`src/rtl/uart_pkg.sv`:
```
// rtl/uart_pkg.sv - shared types, parity codes and frame-format helpers for the UART TX engine
package uart_pkg;

   typedef enum logic [2:0] {
      ST_IDLE   = 3'd0,
      ST_START  = 3'd1,
      ST_DATA   = 3'd2,
      ST_PARITY = 3'd3,
      ST_STOP1  = 3'd4,
      ST_STOP2  = 3'd5,
      ST_BREAK  = 3'd6
   } tx_state_t;

   localparam logic [2:0] PAR_NONE  = 3'd0;
   localparam logic [2:0] PAR_EVEN  = 3'd1;
   localparam logic [2:0] PAR_ODD   = 3'd2;
   localparam logic [2:0] PAR_MARK  = 3'd3;
   localparam logic [2:0] PAR_SPACE = 3'd4;

   // Data-width code to bit count: 0..4 -> 5..9, anything else falls back to 8.
   function automatic logic [3:0] data_bits(input logic [2:0] code);
      if (code <= 3'd4) begin
         return {1'b0, code} + 4'd5;
      end
      return 4'd8;
   endfunction

   // Out-of-range parity codes collapse to no parity so the FSM only sees legal codes.
   function automatic logic [2:0] parity_code(input logic [2:0] code);
      if (code <= PAR_SPACE) begin
         return code;
      end
      return PAR_NONE;
   endfunction

endpackage

```
`src/rtl/uart_bit_timer.sv`:
```
// rtl/uart_bit_timer.sv - counts oversampled baud ticks and flags the end of each bit time
module uart_bit_timer
   import uart_pkg::*;
#(
   parameter int OVERSAMPLE = 16
) (
   input  logic clk,
   input  logic reset_n,
   input  logic clr_i,
   input  logic en_i,
   input  logic baud_tick_i,
   output logic bit_end_o
);

   localparam logic [3:0] LAST_TICK = 4'(OVERSAMPLE - 1);

   logic [3:0] cnt_q;
   logic [3:0] cnt_d;

   assign bit_end_o = en_i & baud_tick_i & (cnt_q == LAST_TICK);

   // Clear wins so a tick on the state-entry edge never counts toward the new bit.
   always_comb begin
      cnt_d = cnt_q;
      if (clr_i) begin
         cnt_d = 4'd0;
      end else if (en_i & baud_tick_i) begin
         cnt_d = cnt_q + 4'd1;
      end
   end

   // Tick counter register.
   always_ff @(posedge clk or negedge reset_n) begin
      if (!reset_n) begin
         cnt_q <= 4'd0;
      end else begin
         cnt_q <= cnt_d;
      end
   end

endmodule

```
`src/rtl/uart_tx_frame_engine.sv`:
```
// rtl/uart_tx_frame_engine.sv - per-frame configurable UART transmitter with break generation
module uart_tx_frame_engine
   import uart_pkg::*;
#(
   parameter int OVERSAMPLE = 16,
   parameter int MAX_DATA_W = 9,
   parameter int BREAK_EN   = 1
) (
   input  logic                  clk,
   input  logic                  reset_n,
   input  logic                  baud_tick,
   input  logic                  tx_valid,
   input  logic [MAX_DATA_W-1:0] tx_data,
   output logic                  tx_ready,
   input  logic [2:0]            cfg_data,
   input  logic [2:0]            cfg_parity,
   input  logic                  cfg_stop2,
   input  logic                  break_req,
   output logic                  txd,
   output logic                  tx_busy,
   output logic                  tx_done
);

   tx_state_t             state_q;
   logic                  txd_q;
   logic                  busy_q;
   logic                  done_q;
   logic [3:0]            idx_q;
   logic [MAX_DATA_W-1:0] data_q;
   logic [3:0]            nbits_q;
   logic [2:0]            par_q;
   logic                  stop2_q;
   logic                  from_brk_q;

   logic                  brk_eff;
   logic                  bit_state;
   logic                  timer_clr;
   logic                  bit_end;
   logic [3:0]            idx_nx;
   logic                  last_bit;
   logic                  par_en;
   logic [MAX_DATA_W-1:0] data_mask;
   logic                  par_bit;

   assign brk_eff   = break_req & (BREAK_EN != 0);
   assign tx_ready  = (state_q == ST_IDLE) & ~brk_eff;
   assign bit_state = (state_q != ST_IDLE) & (state_q != ST_BREAK);
   // IDLE and BREAK hold the counter at zero; bit_end wraps it, so every entry starts fresh.
   assign timer_clr = ~bit_state | bit_end;
   assign idx_nx    = idx_q + 4'd1;
   assign last_bit  = (idx_q == nbits_q - 4'd1);
   assign par_en    = (par_q != PAR_NONE);
   assign data_mask = MAX_DATA_W'((10'd1 << nbits_q) - 10'd1);

   assign txd     = txd_q;
   assign tx_busy = busy_q;
   assign tx_done = done_q;

   // Parity over the active data bits only; unused upper bits are masked off.
   always_comb begin
      par_bit = 1'b0;
      case (par_q)
         PAR_EVEN: par_bit = ^(data_q & data_mask);
         PAR_ODD:  par_bit = ~^(data_q & data_mask);
         PAR_MARK: par_bit = 1'b1;
         default:  par_bit = 1'b0;
      endcase
   end

   uart_bit_timer #(
      .OVERSAMPLE (OVERSAMPLE)
   ) u_bit_timer (
      .clk         (clk),
      .reset_n     (reset_n),
      .clr_i       (timer_clr),
      .en_i        (bit_state),
      .baud_tick_i (baud_tick),
      .bit_end_o   (bit_end)
   );

   // Frame sequencer with registered line, busy and done outputs.
   always_ff @(posedge clk or negedge reset_n) begin
      if (!reset_n) begin
         state_q    <= ST_IDLE;
         txd_q      <= 1'b1;
         busy_q     <= 1'b0;
         done_q     <= 1'b0;
         idx_q      <= 4'd0;
         data_q     <= '0;
         nbits_q    <= 4'd0;
         par_q      <= PAR_NONE;
         stop2_q    <= 1'b0;
         from_brk_q <= 1'b0;
      end else begin
         done_q <= 1'b0;
         case (state_q)
            ST_IDLE: begin
               txd_q      <= 1'b1;
               busy_q     <= 1'b0;
               from_brk_q <= 1'b0;
               if (brk_eff) begin
                  state_q <= ST_BREAK;
                  txd_q   <= 1'b0;
                  busy_q  <= 1'b1;
               end else if (tx_valid) begin
                  data_q  <= tx_data;
                  nbits_q <= data_bits(cfg_data);
                  par_q   <= parity_code(cfg_parity);
                  stop2_q <= cfg_stop2;
                  state_q <= ST_START;
                  txd_q   <= 1'b0;
                  busy_q  <= 1'b1;
               end
            end
            ST_START: begin
               if (bit_end) begin
                  state_q <= ST_DATA;
                  idx_q   <= 4'd0;
                  txd_q   <= data_q[0];
               end
            end
            ST_DATA: begin
               if (bit_end) begin
                  if (last_bit) begin
                     idx_q <= 4'd0;
                     if (par_en) begin
                        state_q <= ST_PARITY;
                        txd_q   <= par_bit;
                     end else begin
                        state_q <= ST_STOP1;
                        txd_q   <= 1'b1;
                     end
                  end else begin
                     idx_q <= idx_nx;
                     txd_q <= data_q[idx_nx];
                  end
               end
            end
            ST_PARITY: begin
               if (bit_end) begin
                  state_q <= ST_STOP1;
                  txd_q   <= 1'b1;
               end
            end
            ST_STOP1: begin
               txd_q <= 1'b1;
               if (bit_end) begin
                  // The mark bit after a break is always a single bit and never reports done.
                  if (stop2_q & ~from_brk_q) begin
                     state_q <= ST_STOP2;
                  end else begin
                     state_q <= ST_IDLE;
                     busy_q  <= 1'b0;
                     done_q  <= ~from_brk_q;
                  end
               end
            end
            ST_STOP2: begin
               txd_q <= 1'b1;
               if (bit_end) begin
                  state_q <= ST_IDLE;
                  busy_q  <= 1'b0;
                  done_q  <= 1'b1;
               end
            end
            ST_BREAK: begin
               txd_q <= 1'b0;
               if (!brk_eff) begin
                  state_q    <= ST_STOP1;
                  txd_q      <= 1'b1;
                  from_brk_q <= 1'b1;
               end
            end
            default: begin
               state_q <= ST_IDLE;
               txd_q   <= 1'b1;
               busy_q  <= 1'b0;
            end
         endcase
      end
   end

endmodule

```
`config.mk`:
```
export PLATFORM = asap7
export DESIGN_NAME = uart_tx_frame_engine
export DESIGN_NICKNAME = d
export VERILOG_FILES = /design/src/rtl/uart_pkg.sv /design/src/rtl/uart_bit_timer.sv /design/src/rtl/uart_tx_frame_engine.sv
export SDC_FILE = /design/constraint.sdc
export NUM_CORES = 1
export LEC_CHECK = 0
export ABC_AREA = 0
export BUFFER_PORTS_ARGS = -buffer_cell BUFx2_ASAP7_75t_R
export CORE_MARGIN = 0.5
export CORE_UTILIZATION = 35
export CORNER = TC
export DETAILED_ROUTE_END_ITERATION = 10
export PLACE_DENSITY = 0.55
export RECOVER_POWER = 50
export SLEW_MARGIN = 15
export SYNTH_ARGS = -nofsm -noshare
export SYNTH_HDL_FRONTEND = slang
export SYNTH_HIERARCHICAL = 1
export SYNTH_MINIMUM_KEEP_SIZE = 0
export SYNTH_SLANG_ARGS = --single-unit
```
`constraint.sdc`:
```
# times in ps, capacitances in fF
create_clock -name clk -period 341 [get_ports clk]
set_clock_uncertainty 15 [all_clocks]
set_input_delay 68.2 -clock clk [delete_from_list [all_inputs] [get_ports clk]]
set_output_delay 68.2 -clock clk [all_outputs]
set_load 2 [all_outputs]
```
`asap7_excerpts/config.mk`:
```
# Excerpt of asap7/config.mk
# A value set with ?= is a default, which the design's own settings replace.
export DONT_USE_CELLS          = *x1p*_ASAP7* *xp*_ASAP7*
export DONT_USE_CELLS          += SDF* ICG*
export IO_PLACER_H             ?= M4
export IO_PLACER_V             ?= M5
export PLACE_DENSITY ?= 0.60
export MIN_ROUTING_LAYER       ?= M2
export MIN_CLK_ROUTING_LAYER   ?= M4
export MAX_ROUTING_LAYER       ?= M7
```
`asap7_excerpts/tech.lef`:
```
# Excerpt of asap7/lef/asap7_tech_1x_201209.lef
LAYER M1
  TYPE ROUTING ;
  DIRECTION VERTICAL ;
  PITCH 0.036 ;
  WIDTH 0.018 ;
END M1
LAYER M2
  TYPE ROUTING ;
  DIRECTION HORIZONTAL ;
  WIDTH 0.018 ;
  PITCH 0.045 0.036 ;
END M2
LAYER M3
  TYPE ROUTING ;
  DIRECTION VERTICAL ;
  PITCH 0.036 ;
  WIDTH 0.018 ;
END M3
LAYER M4
  TYPE ROUTING ;
  DIRECTION HORIZONTAL ;
  PITCH 0.048 ;
  WIDTH 0.024 ;
END M4
LAYER M5
  TYPE ROUTING ;
  DIRECTION VERTICAL ;
  PITCH 0.048 ;
  WIDTH 0.024 ;
END M5
LAYER M6
  TYPE ROUTING ;
  DIRECTION HORIZONTAL ;
  PITCH 0.064 ;
  WIDTH 0.032 ;
END M6
LAYER M7
  TYPE ROUTING ;
  DIRECTION VERTICAL ;
  PITCH 0.064 ;
  WIDTH 0.032 ;
  TYPE ROUTING ;
  DIRECTION VERTICAL ;
END M7
# Excerpt of asap7/lef/asap7sc7p5t_28_R_1x_220121a.lef
SITE asap7sc7p5t
  CLASS CORE ;
  SIZE 0.054 BY 0.270 ;
END asap7sc7p5t
```
`asap7_excerpts/setRC.tcl`:
```
# Excerpt of asap7/setRC.tcl
# kohm/um and fF/um, for estimates until the routed wires are extracted.
set_layer_rc -layer M2 -resistance 4.62311E-02 -capacitance 1.84542E-01
set_layer_rc -layer M3 -resistance 3.63251E-02 -capacitance 1.53955E-01
set_layer_rc -layer M4 -resistance 2.03083E-02 -capacitance 1.89434E-01
set_layer_rc -layer M5 -resistance 1.93005E-02 -capacitance 1.71593E-01
set_layer_rc -layer M6 -resistance 1.18619E-02 -capacitance 1.76146E-01
set_layer_rc -layer M7 -resistance 1.25311E-02 -capacitance 1.47030E-01
set_wire_rc -signal -resistance 3.23151E-02 -capacitance 1.73323E-01
set_wire_rc -clock -resistance 5.13971E-02 -capacitance 1.44549E-01
```
`asap7_excerpts/cells.lib`:
```
/* An excerpt, not the whole library; the values are those that the flow read. It holds, for a
   selection of cell families, the type with the most instances after synthesis of the first run.
   Some cells of the worst setup path after synthesis of the first run are included. Some of that
   path's arcs have their delay table, in full. The other tables are samples, cut to their first
   index points. Units and nominal conditions, the same in each file, are given once. Everything
   else is left out. */
/* asap7/lib/NLDM/asap7sc7p5t_AO_RVT_TT_nldm_211120.lib.gz */
library (asap7sc7p5t_AO_RVT_TT_nldm_211120) {
  delay_model : table_lookup;
  capacitive_load_unit (1,ff);
  leakage_power_unit : "1pW";
  time_unit : "1ps";
  voltage_unit : "1V";
  nom_temperature : 25;
  nom_voltage : 0.7;
  operating_conditions (PVT_0P7V_25C) {
    process : 1;
    temperature : 25;
    voltage : 0.7;
  }
  cell (AO21x1_ASAP7_75t_R) {
    area : 0.08748;
    leakage_power () {
      value : 121.333;
    }
    pin (Y) {
      direction : output;
      function : "(A1 * A2) + (B)";
    }
    pin (A1) {
      direction : input;
      capacitance : 0.556025;
    }
    pin (A2) {
      direction : input;
      capacitance : 0.57002;
    }
    pin (B) {
      direction : input;
      capacitance : 0.570737;
    }
  }
}
/* asap7/lib/NLDM/asap7sc7p5t_INVBUF_RVT_TT_nldm_220122.lib.gz */
library (asap7sc7p5t_INVBUF_RVT_TT_nldm_211120) {
  lu_table_template (delay_template_7x7_x1) {
    variable_1 : input_net_transition;
    variable_2 : total_output_net_capacitance;
  }
  cell (INVx1_ASAP7_75t_R) {
    area : 0.04374;
    leakage_power () {
      value : 51.1588;
    }
    pin (Y) {
      direction : output;
      function : "!A";
      timing () {
        related_pin : "A";
        timing_sense : negative_unate;
        timing_type : combinational;
        cell_fall (delay_template_7x7_x1) {
          index_1 ("5, 10, 20, 40, 80, 160, 320");
          index_2 ("0.72, 1.44, 2.88, 5.76, 11.52, 23.04, 46.08");
          values ( \
            "6.00518, 8.39622, 13.0781, 22.4237, 41.1426, 78.379, 153.031", \
            "7.71302, 10.1596, 14.8368, 24.1492, 42.761, 80.0613, 154.617", \
            "10.1061, 13.3743, 18.4017, 27.697, 46.399, 83.5346, 158.105", \
            "13.269, 17.8226, 24.5832, 35.049, 53.655, 90.7296, 165.181", \
            "17.3575, 23.7179, 33.1966, 47.1425, 68.0362, 105.158, 179.514", \
            "22.5185, 31.2389, 44.3655, 63.7283, 92.1292, 134.491, 208.906", \
            "28.6074, 40.4989, 58.5851, 85.3283, 124.678, 182.428, 267.697" \
          );
        }
      }
    }
    pin (A) {
      direction : input;
      capacitance : 0.619928;
    }
  }
}
/* asap7/lib/NLDM/asap7sc7p5t_SEQ_RVT_TT_nldm_220123.lib */
library (asap7sc7p5t_SEQ_RVT_TT_nldm_220123) {
  power_lut_template (passive_power_template_7x1) {
    variable_1 : input_transition_time;
  }
  cell (DFFASRHQNx1_ASAP7_75t_R) {
    area : 0.37908;
    leakage_power () {
      value : 288.555;
    }
    pin (QN) {
      direction : output;
      function : "IQN";
    }
    pin (CLK) {
      direction : input;
      capacitance : 0.462899;
      internal_power () {
        when : "(!D * !RESETN * !SETN * !QN)";
        rise_power (passive_power_template_7x1) {
          index_1 ("5, 10, 20");
          values ( \
            "0.267014, 0.264108, 0.259228" \
          );
        }
      }
    }
    pin (D) {
      direction : input;
      capacitance : 0.561679;
    }
    pin (RESETN) {
      direction : input;
      capacitance : 0.73979;
    }
    pin (SETN) {
      direction : input;
      capacitance : 1.07945;
    }
    ff (IQN,IQNN) {
      clear : "!SETN";
      clocked_on : "CLK";
      next_state : "!D";
      preset : "!RESETN";
    }
  }
}
/* asap7/lib/NLDM/asap7sc7p5t_SIMPLE_RVT_TT_nldm_211120.lib.gz */
library (asap7sc7p5t_SIMPLE_RVT_TT_nldm_211120) {
  lu_table_template (delay_template_7x7_x1) {
    variable_1 : input_net_transition;
    variable_2 : total_output_net_capacitance;
  }
  cell (AND2x2_ASAP7_75t_R) {
    area : 0.08748;
    pin (Y) {
      direction : output;
      function : "(A * B)";
      timing () {
        related_pin : "B";
        timing_sense : positive_unate;
        timing_type : combinational;
        cell_fall (delay_template_7x7_x1) {
          index_1 ("5, 10, 20, 40, 80, 160, 320");
          index_2 ("1.44, 2.88, 5.76, 11.52, 23.04, 46.08, 92.16");
          values ( \
            "19.0076, 22.1021, 27.4, 37.0981, 55.9564, 93.4625, 168.359", \
            "20.6979, 23.8095, 29.1045, 38.8141, 57.6798, 95.1968, 170.106", \
            "24.3725, 27.4639, 32.7735, 42.4365, 61.305, 98.8263, 173.737", \
            "30.8326, 34.0313, 39.3245, 49.0644, 67.8802, 105.382, 180.273", \
            "39.9316, 43.3393, 48.9381, 58.8166, 77.7734, 115.191, 190.062", \
            "52.7046, 56.5145, 62.5248, 72.6568, 91.5942, 129.17, 203.843", \
            "70.514, 74.9035, 81.5415, 92.181, 111.274, 148.692, 223.792" \
          );
        }
      }
    }
    pin (A) {
      direction : input;
      capacitance : 0.483326;
    }
    pin (B) {
      direction : input;
      capacitance : 0.526322;
    }
  }
}
```
# [Yosys cells after proc, flatten, opt, wreduce, memory -nomap -nowiden]
# Index checks and enable logic that the tools add are counted.
[totals] regBits=32 in_bits=21 output_inout_bits=4 wordCells=121
[classes] n_addsub=5 n_lt_le_gt_ge=3 eq_ne=21 shift=1 mux=54 bitwise=11 n_reduce_logical=15
[ops] op="$mux 3" n=13
[ops] op="$mux 4" n=7
[ops] op="$mux 1" n=26
[ops] op="$pmux 3 s7" n=1
[ops] op="$ne 2x2->1 const B" n=8
[ops] op="$eq 3x2->1 const B" n=4
[ops] op="$and 9x9->9" n=1
[ops] op="$eq 3x3->1 const B" n=3
[ops] op="$reduce_and 3->1" n=3
[ops] op="$reduce_xnor 9->1" n=1
[ops] op="$reduce_xor 9->1" n=1
[ops] op="$shl 1x4->9 const A" n=1
[ops] op="$sub 9x1->9 const B" n=1
[ops] op="$add 4x1->4 const B" n=2
[ops] op="$pmux 4 s2" n=1
[ops] op="$reduce_and 8->1" n=1
[ops] op="$eq 3x1->1 const B" n=2
[ops] op="$le 3x3->1 const B" n=2
[ops] op="$ne 3x3->1 const B" n=2
[ops] op="$reduce_bool 2->1" n=3
[ops] op="$reduce_bool 3->1" n=2
[ops] op="$and 1x1->1" n=5
[ops] op="$lt 4x5->1 const B" n=1
[ops] op="$pmux 1 s5" n=1
[ops] op="other kinds (14)" n=18

# [Logic depth before layout (Yosys ltp)]
# Gate-level depths: netlist of the first run.
[logic_depth] depth_word=9 depth_mapped=11 mapped_depth_nobuf=10

# [Modules after synthesis]
# The synthesis of the first run kept the hierarchy.
[modules_own_cells] mod="uart_tx_frame_engine" instances=1 cells_per_inst=223 area_per_inst_um2=29.787 seq_area_each_um2=10.614
[modules_own_cells] mod="uart_bit_timer" instances=1 cells_per_inst=21 area_per_inst_um2=3.266 seq_area_each_um2=1.516

# [Worst setup path before layout of the first run]
# OpenSTA, ideal clock, no wires.
[synth_path] path_kind="register to register" from="register state_q[1]" to="register state_q[2]" arrival_ps=337.5 t_required_ps=300.0 path_slack_ps=-37.5 stages_incl_launch_ff=12 period_less_slack_ps=378.5 path_cell_list="DFFASRHQNx1 > BUFx2 > AND2x2 > OAI21x1 > AND2x2 > AND3x1 > INVx1 > OA211x2 > AOI21x1 > AND2x2 > OAI21x1 > OAI21x1"
[synth_between] elab_chain_len=6 elab_cells_between_ends=22
[synth_lines] element="from (decl)" line_no="uart_tx_frame_engine.sv:24" rtl="tx_state_t state_q;"
[synth_lines] element="from (signal assigned)" line_no="uart_tx_frame_engine.sv:84" rtl="state_q <= ST_IDLE;"
[synth_lines] element="from (signal assigned)" line_no="uart_tx_frame_engine.sv:102" rtl="state_q <= ST_BREAK;"
[synth_lines] element="from (signal assigned)" line_no="uart_tx_frame_engine.sv:110" rtl="state_q <= ST_START;"
[synth_lines] element="$ne 3x3->1 or $reduce_bool 3->1 (tied branches)" line_no="uart_tx_frame_engine.sv:47" rtl="assign bit_state = (state_q != ST_IDLE) & (state_q != ST_BREAK);"
[synth_lines] element="$and 1x1->1 *" line_no="uart_tx_frame_engine.sv:47"
[synth_lines] element="via bit_state" line_no="uart_tx_frame_engine.sv:36" rtl="logic bit_state;"
[synth_lines] element="$and 1x1->1 * (2 in a row)" line_no="uart_bit_timer.sv:20" rtl="assign bit_end_o = en_i & baud_tick_i & (cnt_q == LAST_TICK);"
[synth_lines] element="via bit_end" line_no="uart_tx_frame_engine.sv:38" rtl="logic bit_end;"
[synth_lines] element="$ne 2x2->1 (no line)"
[synth_lines] element="$reduce_and 8->1 (no line) *"
# Mark *: on every way through the listed nets, which the timed path passes. The rest lies on a longest branch.
# A chain may end at the register's enable or synchronous reset.

# [Worst setup path after layout of the first run]
[layout_path] from="register state_q[2]" to="register txd_q, in the netlist txd"
[layout_between] elab_chain_len=6 elab_cells_between_ends=15
[layout_lines] element="$ne 3x3->1 or $reduce_bool 3->1 (tied branches)" line_no="uart_tx_frame_engine.sv:47"
[layout_lines] element="$and 1x1->1 *" line_no="uart_tx_frame_engine.sv:47"
[layout_lines] element="via bit_state" line_no="uart_tx_frame_engine.sv:36"
[layout_lines] element="$and 1x1->1 * (2 in a row)" line_no="uart_bit_timer.sv:20"
[layout_lines] element="via bit_end" line_no="uart_tx_frame_engine.sv:38"
[layout_lines] element="$ne 2x2->1 (no line)"
[layout_lines] element="$reduce_and 3->1 (no line) *"
[layout_lines] element="to (signal assigned)" line_no="uart_tx_frame_engine.sv:119" rtl="txd_q <= data_q[0];"
[layout_lines] element="to (signal assigned)" line_no="uart_tx_frame_engine.sv:128" rtl="txd_q <= par_bit;"
[layout_lines] element="to (signal assigned)" line_no="uart_tx_frame_engine.sv:135" rtl="txd_q <= data_q[idx_nx];"
[layout_lines] element="to (decl)" line_no="uart_tx_frame_engine.sv:25" rtl="logic txd_q;"
# Marked as above.

# [Cells and area after synthesis of the first run, for the excerpt's cell types]
[synth_cell_usage] lib_cell="DFFASRHQNx1" n=32 total_area_um2=12.131
[synth_cell_usage] lib_cell="INVx1" n=27 total_area_um2=1.181
[synth_cell_usage] lib_cell="AO21x1" n=20 total_area_um2=1.750
[synth_cell_usage] lib_cell="AND2x2" n=15 total_area_um2=1.312
[synth_cell_usage] lib_cell="types not in the excerpt (31)" n=150 total_area_um2=16.680
[synth_cell_usage] lib_cell="all cells" n=244 total_area_um2=33.053

# [Worst setup path after synthesis of the first run, arc by arc]
# OpenSTA, ideal clock, no wires.
[synth_launch] path_kind="register to register" launch_clock_arrival_ps=0.0
[synth_path_arcs] lib_cell="DFFASRHQNx1" pins="CLK -> QN" edge_in_out="rise -> fall" input_transition_ps=0.0 load_cap_fF=1.15 cell_delay_ps=54.1 out_arrival_ps=54.1
[synth_path_arcs] lib_cell="BUFx2" pins="A -> Y" edge_in_out="fall -> fall" input_transition_ps=25.2 load_cap_fF=6.21 cell_delay_ps=34.5 out_arrival_ps=88.6
[synth_path_arcs] lib_cell="AND2x2" pins="B -> Y" edge_in_out="fall -> fall" input_transition_ps=25.3 load_cap_fF=2.77 cell_delay_ps=29.0 out_arrival_ps=117.6
[synth_path_arcs] lib_cell="OAI21x1" pins="A2 -> Y" edge_in_out="fall -> rise" input_transition_ps=14.5 load_cap_fF=2.46 cell_delay_ps=19.7 out_arrival_ps=137.3
[synth_path_arcs] lib_cell="AND2x2" pins="A -> Y" edge_in_out="rise -> rise" input_transition_ps=30.4 load_cap_fF=2.62 cell_delay_ps=28.2 out_arrival_ps=165.5
[synth_path_arcs] lib_cell="AND3x1" pins="A -> Y" edge_in_out="rise -> rise" input_transition_ps=17.2 load_cap_fF=2.10 cell_delay_ps=31.9 out_arrival_ps=197.4
[synth_path_arcs] lib_cell="INVx1" pins="A -> Y" edge_in_out="rise -> fall" input_transition_ps=24.5 load_cap_fF=2.89 cell_delay_ps=19.8 out_arrival_ps=217.3
[synth_path_arcs] lib_cell="OA211x2" pins="B -> Y" edge_in_out="fall -> fall" input_transition_ps=24.1 load_cap_fF=2.12 cell_delay_ps=43.6 out_arrival_ps=260.8
[synth_path_arcs] lib_cell="AOI21x1" pins="B -> Y" edge_in_out="fall -> rise" input_transition_ps=17.9 load_cap_fF=1.92 cell_delay_ps=19.1 out_arrival_ps=280.0
[synth_path_arcs] lib_cell="AND2x2" pins="B -> Y" edge_in_out="rise -> rise" input_transition_ps=25.1 load_cap_fF=1.25 cell_delay_ps=24.9 out_arrival_ps=304.9
[synth_path_arcs] lib_cell="OAI21x1" pins="B -> Y" edge_in_out="rise -> fall" input_transition_ps=11.4 load_cap_fF=3.02 cell_delay_ps=17.0 out_arrival_ps=321.9
[synth_path_arcs] lib_cell="OAI21x1" pins="A1 -> Y" edge_in_out="fall -> rise" input_transition_ps=25.9 load_cap_fF=0.56 cell_delay_ps=15.6 out_arrival_ps=337.5
[synth_path_end] arrival_ps=337.5 t_required_ps=300.0 path_slack_ps=-37.5

==> results of run 1 <==
[power groups by stage]
stage,clock [W],combinational (W),sequential [W]
after CTS,0.0000730,0.000540,0.000239
after floorplan,0,0.000497,0.000226
final,0.0000715,0.000539,0.000239
after global placement,0,0.000535,0.000242
after detailed placement,0,0.000537,0.000242
after global routing,0.0000759,0.000567,0.000243
[worst min path at each step]
stage and end:
2_1_floorplan txd$_DFFE_PN1P_, 3_3_place_gp tx_busy$_DFFE_PN0P_, 3_5_place_dp tx_busy$_DFFE_PN0P_, 4_1_cts par_q[2]$_DFFE_PN0P_
5_1_grt par_q[2]$_DFFE_PN0P_, 6_report par_q[2]$_DFFE_PN0P_
[state kept, by name, summed over array words and instances (netlist names)]
| signal | count |
|---|---|
| tx_busy | 1 |
| data_q | 9 |
| from_brk_q | 1 |
| stop2_q | 1 |
| idx_q | 4 |
| par_q | 3 |
| state_q | 3 |
| txd | 1 |
| u_bit_timer/cnt_q | 4 |
| tx_done | 1 |
| nbits_q | 4 |
[cell type report]
class / count / area share, %
clock buffer: 7 / 1.821
inverter: 27 / 3.122
multi-input combinational: 170 / 47.45
sequential: 32 / 30.92
tap: 70 / 5.203
tie: 32 / 3.567
timing repair buffer: 39 / 7.915
[per-layer routing]
metal / part of all wire [%] / track usage (%)
M3: 50 / 13.69
M6: 0 / 0
M7: 0 / 0
M2: 42 / 16.55
M5: 1.5 / 1.310
M4: 5.8 / 1.733
[logic make-up after synthesis]
group | count (synthesis) | synth area share, %
xor+xnor | 12 | 5.911
compound gates | 74 | 25.89
other cells | 2 | 0.2647
flops | 32 | 36.70
buf+inv | 40 | 7.411
simple gates | 84 | 23.82
[through the flow]
stage	cells	hold WS, ps	utilization (%)	power (W)	area, sq um
2_1_floorplan	274	26.53	-	0.0007224	34.66
3_3_place_gp	368	42.34	42.00	0.0007770	38.36
3_5_place_dp	368	43.27	42.00	0.0007788	38.36
4_1_cts	376	5.531	42.87	0.0008519	39.16
5_1_grt	377	6.731	42.95	0.0008855	39.23
6_report	377	5.687	42.95	0.0008487	39.23
[layout by cell type, fill, tap and decap left out, types with 4 or more instances in the layout]
| cell type | synthesis | routed |
|---|---|---|
| AND2x2 | 15 | 13 |
| AND3x1 | 12 | 11 |
| AO21x1 | 20 | 20 |
| AOI21x1 | 8 | 8 |
| BUFx2 | 7 | 30 |
| BUFx3 | 4 | 13 |
| DFFASRHQNx1 | 32 | 32 |
| INVx1 | 27 | 26 |
| NAND2x1 | 11 | 11 |
| NOR2x1 | 16 | 16 |
| OA211x2 | 13 | 13 |
| OA21x2 | 4 | 4 |
| OAI21x1 | 15 | 15 |
| OR3x1 | 12 | 12 |
| OR4x1 | 7 | 7 |
| TIEHIx1 | 2 | 32 |
| XNOR2x2 | 6 | 6 |
| XOR2x2 | 4 | 4 |
[timing repair]
item / in CTS / in global routing
pin swaps: 1 / 5
setup buffers: 1 / 1
endpoints found under the setup margin: 1 / 4
hold buffers: 0 / 0
==> summary.txt, run 1 <==
sequential fraction of the synthesis area -> 36.70%
height of the die -> 10.72 um
CP Data Arrival Time -> 352 ps
die area -> 114.9 sq um
multi-input logic area -> 18.62 sq um
CP Buf/Inv Count -> 1
vias in the first global route -> 2193
most used cell, CP -> AND2x4
M4 wire len -> 34 um
GRT Total Usage -> 6.843%
maximum VDD drop -> 4072 uV
Worst-Skew Late Latency -> 51 ps
Remaining Overflow, GRT -> 0
Setup crit end kind -> flip-flop
Worst Setup EP -> txd$_DFFE_PN1P_
leading area contributor after synthesis -> DFFASRHQNx1
critical path's slowest cell -> DFFASRHQNx1
Slew @ Worst Pin -> 82.46 ps
combinational share of power -> 63.5%
Final ANT Viol Nets -> 0
Mapped Area -> 33.05 sq um
max_cap viols -> 0
Worst Reg-to-Reg Cells -> 10
Setup WS post-layout -> 8.315 ps
Final Hold Viols -> 0
Sequential Area -> 12.13 sq um
core area -> 91.34 sq um
largest net degree at the start of global routing -> 21
initial DRC count -> 26
CTS sink cnt -> 32
Worst-path clk slew -> 31 ps
P_int -> 0.0004953 W
Yosys top cell area share -> 36.70%
# resized after CTS -> 0
Ys Warns -> 33
DP Worst Slack -> 1.817 ps
Pre-antenna DRT Iters -> 2
Fmax -> 3006 MHz
port bufs -> 24
fillcell total -> 482
Diodes inserted -> 0
Setup crit start -> state_q[2]$_DFFE_PN0P_
status -> complete, no violations
Layout area overhead -> 18.70%
num ports -> 25
first-pass GRT wire length -> 995 um
R2R Setup Slk -> 8 ps
Critical Path RT -> 360 ps
Post-Synthesis Cells -> 244
final slew viol count -> 0
Largest stage delay, worst path -> 76 ps
Pleak -> 27.33 nW
M3 wire length -> 294 um
synth top area cells -> DFFASRHQNx1 (37%), AO21x1 (5.3%), OAI21x1 (5.3%)
Final GP Congestion -> 0.5415
critical path class -> reg -> reg
cell family with most CP delay -> compound AO/OA/AOI/OAI gates
dpl hpwl -> 459.2 um
endpoints failing setup -> 0
CTS tree -> done
CTS Buf Count -> 5
worst hold path class -> in -> async
reg-to-reg critical path startpoint -> state_q[2]$_DFFE_PN0P_
DRT M2 WL -> 249 um
post-layout minimum cycle time -> 332.7 ps
Max-slew headroom -> 74.23%
WL per Instance -> 1.560 um
Final TNS setup -> 0 ps
Clk pwr share -> 8.4%
Starting Density -> 36.19%
Sw Ratio -> 41.64%
Root Driver -> BUFx2
Die Wd -> 10.72 um
vias -> 2298
H-tree Lvls -> 2
layout cell share with drive strength beyond 1 -> 32.57%
ys async rst share -> 100.0%
clock buffer depth -> 2
final WL -> 588 um
sw power -> 0.0003534 W
synth unique cells -> 35
count leader, synth -> DFFASRHQNx1
worst flop-to-flop path endpoint -> txd$_DFFE_PN1P_
# DRC -> 0
top cells by count, synth -> DFFASRHQNx1 (32), INVx1 (27), AO21x1 (20)
worst-path fanout max -> 5
Nets -> 328
via density per instance -> 6.095
Synth Flop Type -> DFFASRHQNx1
Syn Area/Cell -> 0.1355 sq um
Rows -> 35
Seq pwr share -> 28.1%
fin crit share -> 97.56%
FF+latch count, synth -> 32
Crit. path cell count -> 10
P per Cell Area -> 21630 nW/um^2
RSZ-0062 raised after global routing -> no
CP startpoint kind -> flip-flop
CP Cell Sequence -> AND2x4 -> OAI21x1 -> AND2x4 -> AND3x4 -> INVx4 -> OA211x2 -> NAND2x1 -> OA21x2 -> AO22x1 -> AO21x2
(Power assumes the default switching activity.)
==> run 2: changes to the inputs <==
Settings changed: ABC_AREA 0 to 1, REMOVE_ABC_BUFFERS from default to 1.
==> run 2 against run 1 <==
  * Final cell count is 14% higher
  * Sequential power shrank 17%
  * Clock power shrank 4.6%
  * Total power shrank 2.7%
  * Area after synthesis is 4.7% higher
  * First-iteration DRC count is 130% higher
  * Worst hold slack gained 5.0 ps
  * Clock-buffer cell count is the same
==> summary.txt, run 2 <==
height of the die -> 10.94 um (+2.1%)
ys async rst share -> 100.0% (unchanged)
Final TNS setup -> 0 ps (unchanged)
Diodes inserted -> 0 (unchanged)
H-tree Lvls -> 2 (unchanged)
reg-to-reg critical path startpoint -> state_q[1]$_DFFE_PN0P_
RSZ-0062 raised after global routing -> yes
Seq pwr share -> 24.1% (-4.0 points)
critical path's slowest cell -> DFFASRHQNx1
GRT Total Usage -> 6.709% (-0.13 points)
Die Wd -> 10.94 um (+2.1%)
worst-path fanout max -> 5 (unchanged)
max_cap viols -> 0 (unchanged)
CTS Buf Count -> 5 (unchanged)
Nets -> 378 (+15%)
Critical Path RT -> 366 ps (+6 ps)
R2R Setup Slk -> 0.7 ps (-8 ps)
hold_ws -> 10.64 ps (+4.957 ps)
Sw Ratio -> 45.15% (+3.5 points)
most used cell, CP -> INVx1
port bufs -> 24 (unchanged)
Largest stage delay, worst path -> 71 ps (-5 ps)
Root Driver -> BUFx2
cell family with most CP delay -> simple AND/OR/NAND/NOR gates
Rows -> 36 (+2.9%)
Pleak -> 29.89 nW (+9.4%)
largest net degree at the start of global routing -> 26 (+24%)
post-layout minimum cycle time -> 340.3 ps (+7.643 ps)
Pre-antenna DRT Iters -> 2 (unchanged)
first-pass GRT wire length -> 1.051 mm (+5.6%)
layout cell share with drive strength beyond 1 -> 29.33% (-3.2 points)
synth unique cells -> 34 (-2.9%)
Synth Flop Type -> DFFASRHQNx1
Starting Density -> 36.04% (-0.15 points)
initial DRC count -> 59 (+130%)
CP Buf/Inv Count -> 4 (+3)
critical path class -> reg -> reg
fin crit share -> 99.80% (+2.2 points)
Final Hold Viols -> 0 (unchanged)
status -> complete, no violations
maximum VDD drop -> 4685 uV (+15%)
via density per instance -> 5.633 (-7.6%)
Mapped Area -> 34.61 sq um (+4.7%)
M3 wire length -> 292 um (-0.68%)
sw power -> 0.0003730 W (+5.5%)
P_int -> 0.0004530 W (-8.5%)
Syn Area/Cell -> 0.1254 sq um (-7.4%)
Cell Area, Placed -> 41.14 sq um (+7.3%)
Yosys top cell area share -> 35.05% (-1.7 points)
die area -> 119.8 sq um (+4.3%)
most frequent cells in the layout -> INVx1 (45), BUFx2 (32), DFFASRHQNx1 (32), TIEHIx1 (32), NOR2x1 (31)
Remaining Overflow, GRT -> 0 (unchanged)
CP Data Arrival Time -> 366 ps (+14 ps)
P per Cell Area -> 19430 nW/um^2 (-10%)
Clk pwr share -> 8.3% (about the same)
CP Cell Sequence -> INVx1 -> AND3x1 -> NOR2x1 -> AND2x4 -> INVx4 -> NOR2x2 -> OR3x1 -> INVx1 -> AO21x1 -> INVx1 -> AND3x4 -> NOR2x1 -> AO21x2
synth top area cells -> DFFASRHQNx1 (35%), NOR2x1 (8.1%), AO21x1 (6.6%)
Setup crit end kind -> flip-flop
vias -> 2422 (+5.4%)
num ports -> 25 (unchanged)
FF+latch count, synth -> 32 (unchanged)
CTS tree -> done
WL per Instance -> 1.412 um (-9.5%)
Layout area overhead -> 22.83%
Fmax -> 2938 MHz (-2.2%)
CP startpoint kind -> flip-flop
DRT M2 WL -> 264 um (+6.0%)
vias in the first global route -> 2327 (+6.1%)
combinational share of power -> 67.7% (+4.2 points)
M4 wire len -> 38 um (+12%)
Setup crit start -> state_q[1]$_DFFE_PN0P_
Biggest register -> data_q
core area -> 96.05 sq um (+5.2%)
dpl hpwl -> 504.5 um (+9.9%)
Worst-Skew Late Latency -> 53 ps (+2 ps)
# DRC -> 0 (unchanged)
final WL -> 607 um (+3.2%)
fin area -> 42.52 sq um (+8.4%)
count leader, synth -> INVx1
Final ANT Viol Nets -> 0 (unchanged)
fillcell total -> 544 (+13%)
final slew viol count -> 0 (unchanged)
most common cell after layout, fill and taps aside -> INVx1
Worst-path clk slew -> 34 ps (+2 ps)
Post-Synthesis Cells -> 276 (+13%)
sequential fraction of the synthesis area -> 35.05% (-1.7 points)
worst hold path class -> in -> async
top cells by count, synth -> INVx1 (47), DFFASRHQNx1 (32), NOR2x1 (32)
clock buffer depth -> 2 (unchanged)
CTS sink cnt -> 32 (unchanged)
max FFs per register -> 9 (unchanged)
leading area contributor after synthesis -> DFFASRHQNx1
Ys Warns -> 33 (unchanged)
endpoints failing setup -> 0 (unchanged)
Final GP Congestion -> 0.5217 (-3.7%)
Max-slew headroom -> 69.34% (-4.9 points)
Slew @ Worst Pin -> 98.13 ps (+15.66 ps)
## run 2: kinds of logic after synthesis
kind of cell / share of synthesized area [%]
AOI/OAI and AO/OA: 21.78
and+or+nand+nor: 28.48
xor gates and xnor gates: 4.802
buffers and inverters: 9.646
DFF: 35.05
other: 0.2527
## run 2: area by class of cell
class                   count  area [sq um]  share of cell area, %
tie cells                  32         1.400                  3.292
well taps                  72         2.100                  4.938
inverters                  52         2.406                  5.658
repair buffers             53         4.432                  10.43
clock inverters             1       0.08748                 0.2058
multi-input cells         181         19.35                  45.51
flip-flops and latches     32         12.13                  28.53
clock buffers               7        0.6124                  1.440
## run 2: stage by stage
step | setup slack, ps | cells | utilization [%] | total power, W
floorplan | -63.74 | 297 | - | 0.0006362
CTS | -0.009465 | 430 | 44.02 | 0.0008252
finish | 0.6717 | 430 | 44.26 | 0.0008260
global route | -13.00 | 430 | 44.26 | 0.0008641
detailed placement | -11.88 | 418 | 42.84 | 0.0007494
global placement | -7.363 | 418 | 42.84 | 0.0007472
## run 2: repair_timing
action | in CTS | in global routing
hold buffers | 1 | 0
setup buffers | 3 | 1
gates resized for setup | 4 | 4
pin swaps | 5 | 4
endpoints found under the hold margin | 10 | 0
gates cloned | 0 | 0
setup endpoints to repair | 3 | 5
## run 2: power groups by stage
stage	clock [W]	sequential (W)	combinational, W
after floorplan	0	0.000221	0.000416
after global placement	0	0.000203	0.000545
after detailed placement	0	0.000203	0.000547
after CTS	0.0000701	0.000199	0.000556
after global routing	0.0000731	0.000203	0.000588
final	0.0000682	0.000199	0.000559
## run 2: final timing paths
check | to | cells past startpoint
min reg2reg | par_q[2]$_DFFE_PN0P_ | 1
max reg2reg | state_q[1]$_DFFE_PN0P_ | 13
max | state_q[1]$_DFFE_PN0P_ | 13
max in group asynchronous | nbits_q[0]$_DFFE_PN0P_ | 3
min | u_bit_timer/cnt_q[1]$_DFFE_PN0P_ | 2
min in group clk | data_q[0]$_DFFE_PN0P_ | 2
## run 2: routing by layer
metal / part of all wire (%) / vias up / global-route usage, %
M1: - / 1012 / -
M3: 48 / 81 / 13.27
M7: 0 / - / 0
M6: 0 / 0 / 0
M4: 6.3 / 13 / 1.366
M2: 43 / 1316 / 16.41
M5: 1.8 / 0 / 1.655
## run 2: worst register-to-register path: stages (launching register included)
cell and delay [ps]:
DFFASRHQNx1 71, INVx1 18, AND3x1 32, NOR2x1 17, AND2x4 23, INVx4 8
NOR2x2 13, OR3x1 35, INVx1 11, AO21x1 19, INVx1 10, AND3x4 29
NOR2x1 11, AO21x2 17
==> run 3: changes to the inputs <==
Settings changed: CORE_MARGIN 0.5 to 0.75, HOLD_SLACK_MARGIN from default to 3.0, PLACE_DENSITY 0.55 to 0.53.
Clock period 341 ps to 430 ps, I/O delays scaled along.
==> run 3 against run 2 <==
  * First-iteration DRC count unchanged
  * Setup slack better by 23 ps
  * Core utilization is 2.9 points lower
  * Combinational power down 33%
  * Non-clock buffer count down 25
  * Global-route usage decreased by 0.71 points
  * Sequential share of layout area grew 1.9 points
  * Final cell count decreased by 5.8%
  * Register-to-register slack better by 23 ps
  * Sequential power down 12%
  * Die area grew 9.3%
  * Largest cell class unchanged
  * Largest power group unchanged
==> summary.txt, run 3 (same netlist as run 2, synthesis figures left out) <==
vias -> 2373 (-2.0%)
DP Worst Slack -> 29.66 ps (+41.54 ps)
Layout area overhead -> 15.33%
RSZ-0062 raised after global routing -> no
CTS Hold Bufs -> 0 (-1)
worst hold path class -> in -> reg
worst-path fanout max -> 5 (unchanged)
Setup crit end kind -> flip-flop
Starting Density -> 35.84% (-0.20 points)
core area -> 96.58 sq um (+0.55%)
first-pass GRT wire length -> 1.045 mm (-0.57%)
Slew @ Worst Pin -> 143.3 ps (+45.18 ps)
Final ANT Viol Nets -> 0 (unchanged)
# resized after CTS -> 0 (-4)
final slew viol count -> 0 (unchanged)
endpoints failing setup -> 0 (unchanged)
Fmax -> 2463 MHz (-16%)
Root Driver -> BUFx2
dpl hpwl -> 485.4 um (-3.8%)
post-layout minimum cycle time -> 406.1 ps (+65.74 ps)
CP Data Arrival Time -> 431 ps (+65 ps)
M3 GRT Util -> 11.76% (-1.5 points)
num ports -> 25 (unchanged)
max FFs per register -> 9 (unchanged)
CP startpoint kind -> flip-flop
M4 wire len -> 32 um (-16%)
clock buffer depth -> 2 (unchanged)
via density per instance -> 5.859 (+4.0%)
most frequent cells in the layout -> INVx1 (47), NOR2x1 (32), DFFASRHQNx1 (32), TIEHIx1 (32), BUFx2 (29)
Critical Path RT -> 454 ps (+88 ps)
M3 wire length -> 285 um (-2.4%)
initial DRC count -> 59 (unchanged)
fin area -> 39.92 sq um (-6.1%)
critical path class -> reg -> reg
Biggest register -> data_q
combinational share of power -> 61.4% (-6.3 points)
Post-CTS Setup Bufs -> 0 (-3)
reg-to-reg critical path startpoint -> state_q[1]$_DFFE_PN0P_
CTS tree -> done
# DRC -> 0 (unchanged)
DRT M2 WL -> 268 um (+1.5%)
Cell Area, Placed -> 39.13 sq um (-4.9%)
sw power -> 0.0002841 W (-24%)
Setup crit start -> state_q[1]$_DFFE_PN0P_
Sw Ratio -> 46.67% (+1.5 points)
Layout Utilization -> 41.33% (-2.9 points)
HP Start -> tx_data[0]
most common cell after layout, fill and taps aside -> INVx1
Final Hold Viols -> 0 (unchanged)
Pleak -> 26.12 nW (-13%)
fin crit share -> 94.43% (-5.4 points)
H-tree Lvls -> 2 (unchanged)
CTS sink cnt -> 32 (unchanged)
Remaining Overflow, GRT -> 0 (unchanged)
Final TNS setup -> 0 ps (unchanged)
fillcell total -> 545 (+0.18%)
height of the die -> 11.44 um (+4.6%)
Worst-Skew Late Latency -> 52 ps (about the same)
Diodes inserted -> 0 (unchanged)
vias in the first global route -> 2234 (-4.0%)
max_cap viols -> 0 (unchanged)
Nets -> 353 (-6.6%)
port bufs -> 24 (unchanged)
GRT M4 Usage -> 1.624% (+0.26 points)
Seq pwr share -> 28.8% (+4.7 points)
die area -> 131.0 sq um (+9.3%)
status -> complete, no violations
largest net degree at the start of global routing -> 33 (+27%)
GRT Total Usage -> 6.000% (-0.71 points)
WL per Instance -> 1.477 um (+4.6%)
Pre-antenna DRT Iters -> 4 (+2)
Final GP Congestion -> 0.5447 (+4.4%)
Max-slew headroom -> 55.22% (-14 points)
Worst-path clk slew -> 32 ps (about the same)
Rows -> 36 (unchanged)
CTS Buf Count -> 5 (unchanged)
Setup WS post-layout -> 23.93 ps (+23.26 ps)
hold_ws -> 33.58 ps (+22.94 ps)
Clk pwr share -> 9.8% (+1.5 points)
final WL -> 598 um (-1.5%)
P per Cell Area -> 15250 nW/um^2 (-22%)
P_int -> 0.0003245 W (-28%)
Global Route M2 Usage -> 14.38% (-2.0 points)
maximum VDD drop -> 2717 uV (-42%)
grt peak-use layer -> M2
Die Wd -> 11.44 um (+4.6%)
layout cell share with drive strength beyond 1 -> 22.52% (-6.8 points)
[run 3: changes by cell type in the layout (fill, tap and decap cells not counted), moves of 2 or more]
cell	before	now
INVx4	2	0
BUFx2	32	29
AND3x4	3	1
INVx1	45	47
BUFx3	24	4
BUFx6f	3	0
AND3x1	18	20
[run 3: final timing paths]
| check | slack [ps] | depth (start not counted) | end |
|---|---|---|---|
| max in group asynchronous | 299 | 1 | txd$_DFFE_PN1P_ |
| worst max-delay path | 24 | 13 | state_q[0]$_DFFE_PN0P_ |
| worst max register to register | 24 | 13 | state_q[0]$_DFFE_PN0P_ |
| worst min-delay path | 34 | 2 | data_q[0]$_DFFE_PN0P_ |
| min in group asynchronous | 36 | 1 | u_bit_timer/cnt_q[2]$_DFFE_PN0P_ |
| worst min register to register | 46 | 1 | par_q[2]$_DFFE_PN0P_ |
[run 3: final cells by class]
type / instances / area [sq um] / area share, %
inverters: 52 / 2.347 / 5.880
repair buffers: 28 / 2.100 / 5.259
well taps: 72 / 2.100 / 5.259
clock inverters: 1 / 0.07290 / 0.1826
clock buffers: 7 / 0.7144 / 1.790
tie cells: 32 / 1.400 / 3.506
flip-flops and latches: 32 / 12.13 / 30.39
multi-input cells: 181 / 19.06 / 47.74
[run 3: per-stage QoR]
| stage | power (W) | instances |
|---|---|---|
| after global routing | 0.0006387 | 405 |
| final | 0.0006086 | 405 |
| after global placement | 0.0005549 | 397 |
| after CTS | 0.0006131 | 405 |
| after floorplan | 0.0005045 | 297 |
| after detailed placement | 0.0005538 | 397 |
[run 3: worst max-delay path, cell delays in order, from the launching register on]
cell,delay (ps)
DFFASRHQNx1,75
BUFx3,28
AND3x1,33
NOR2x1,23
AND2x4,28
INVx1,15
NOR2x1,24
INVx1,25
AND3x1,33
AO21x1,22
INVx1,11
AND3x4,31
NOR2x1,11
AO21x2,18
[run 3: power groups by stage]
stage	clock [W]	combinational, W	sequential [W]
2_1_floorplan	0	0.000330	0.000175
3_3_place_gp	0	0.000376	0.000179
3_5_place_dp	0	0.000375	0.000178
4_1_cts	0.0000607	0.000376	0.000176
5_1_grt	0.0000635	0.000396	0.000179
6_report	0.0000596	0.000374	0.000175
[run 3: per-layer routing]
metal / up-vias / part of all wire (%)
M3: 90 / 48
M5: 0 / 2.0
M6: 0 / 0
M1: 961 / -
M2: 1309 / 45
M4: 13 / 5.4
M7: - / 0
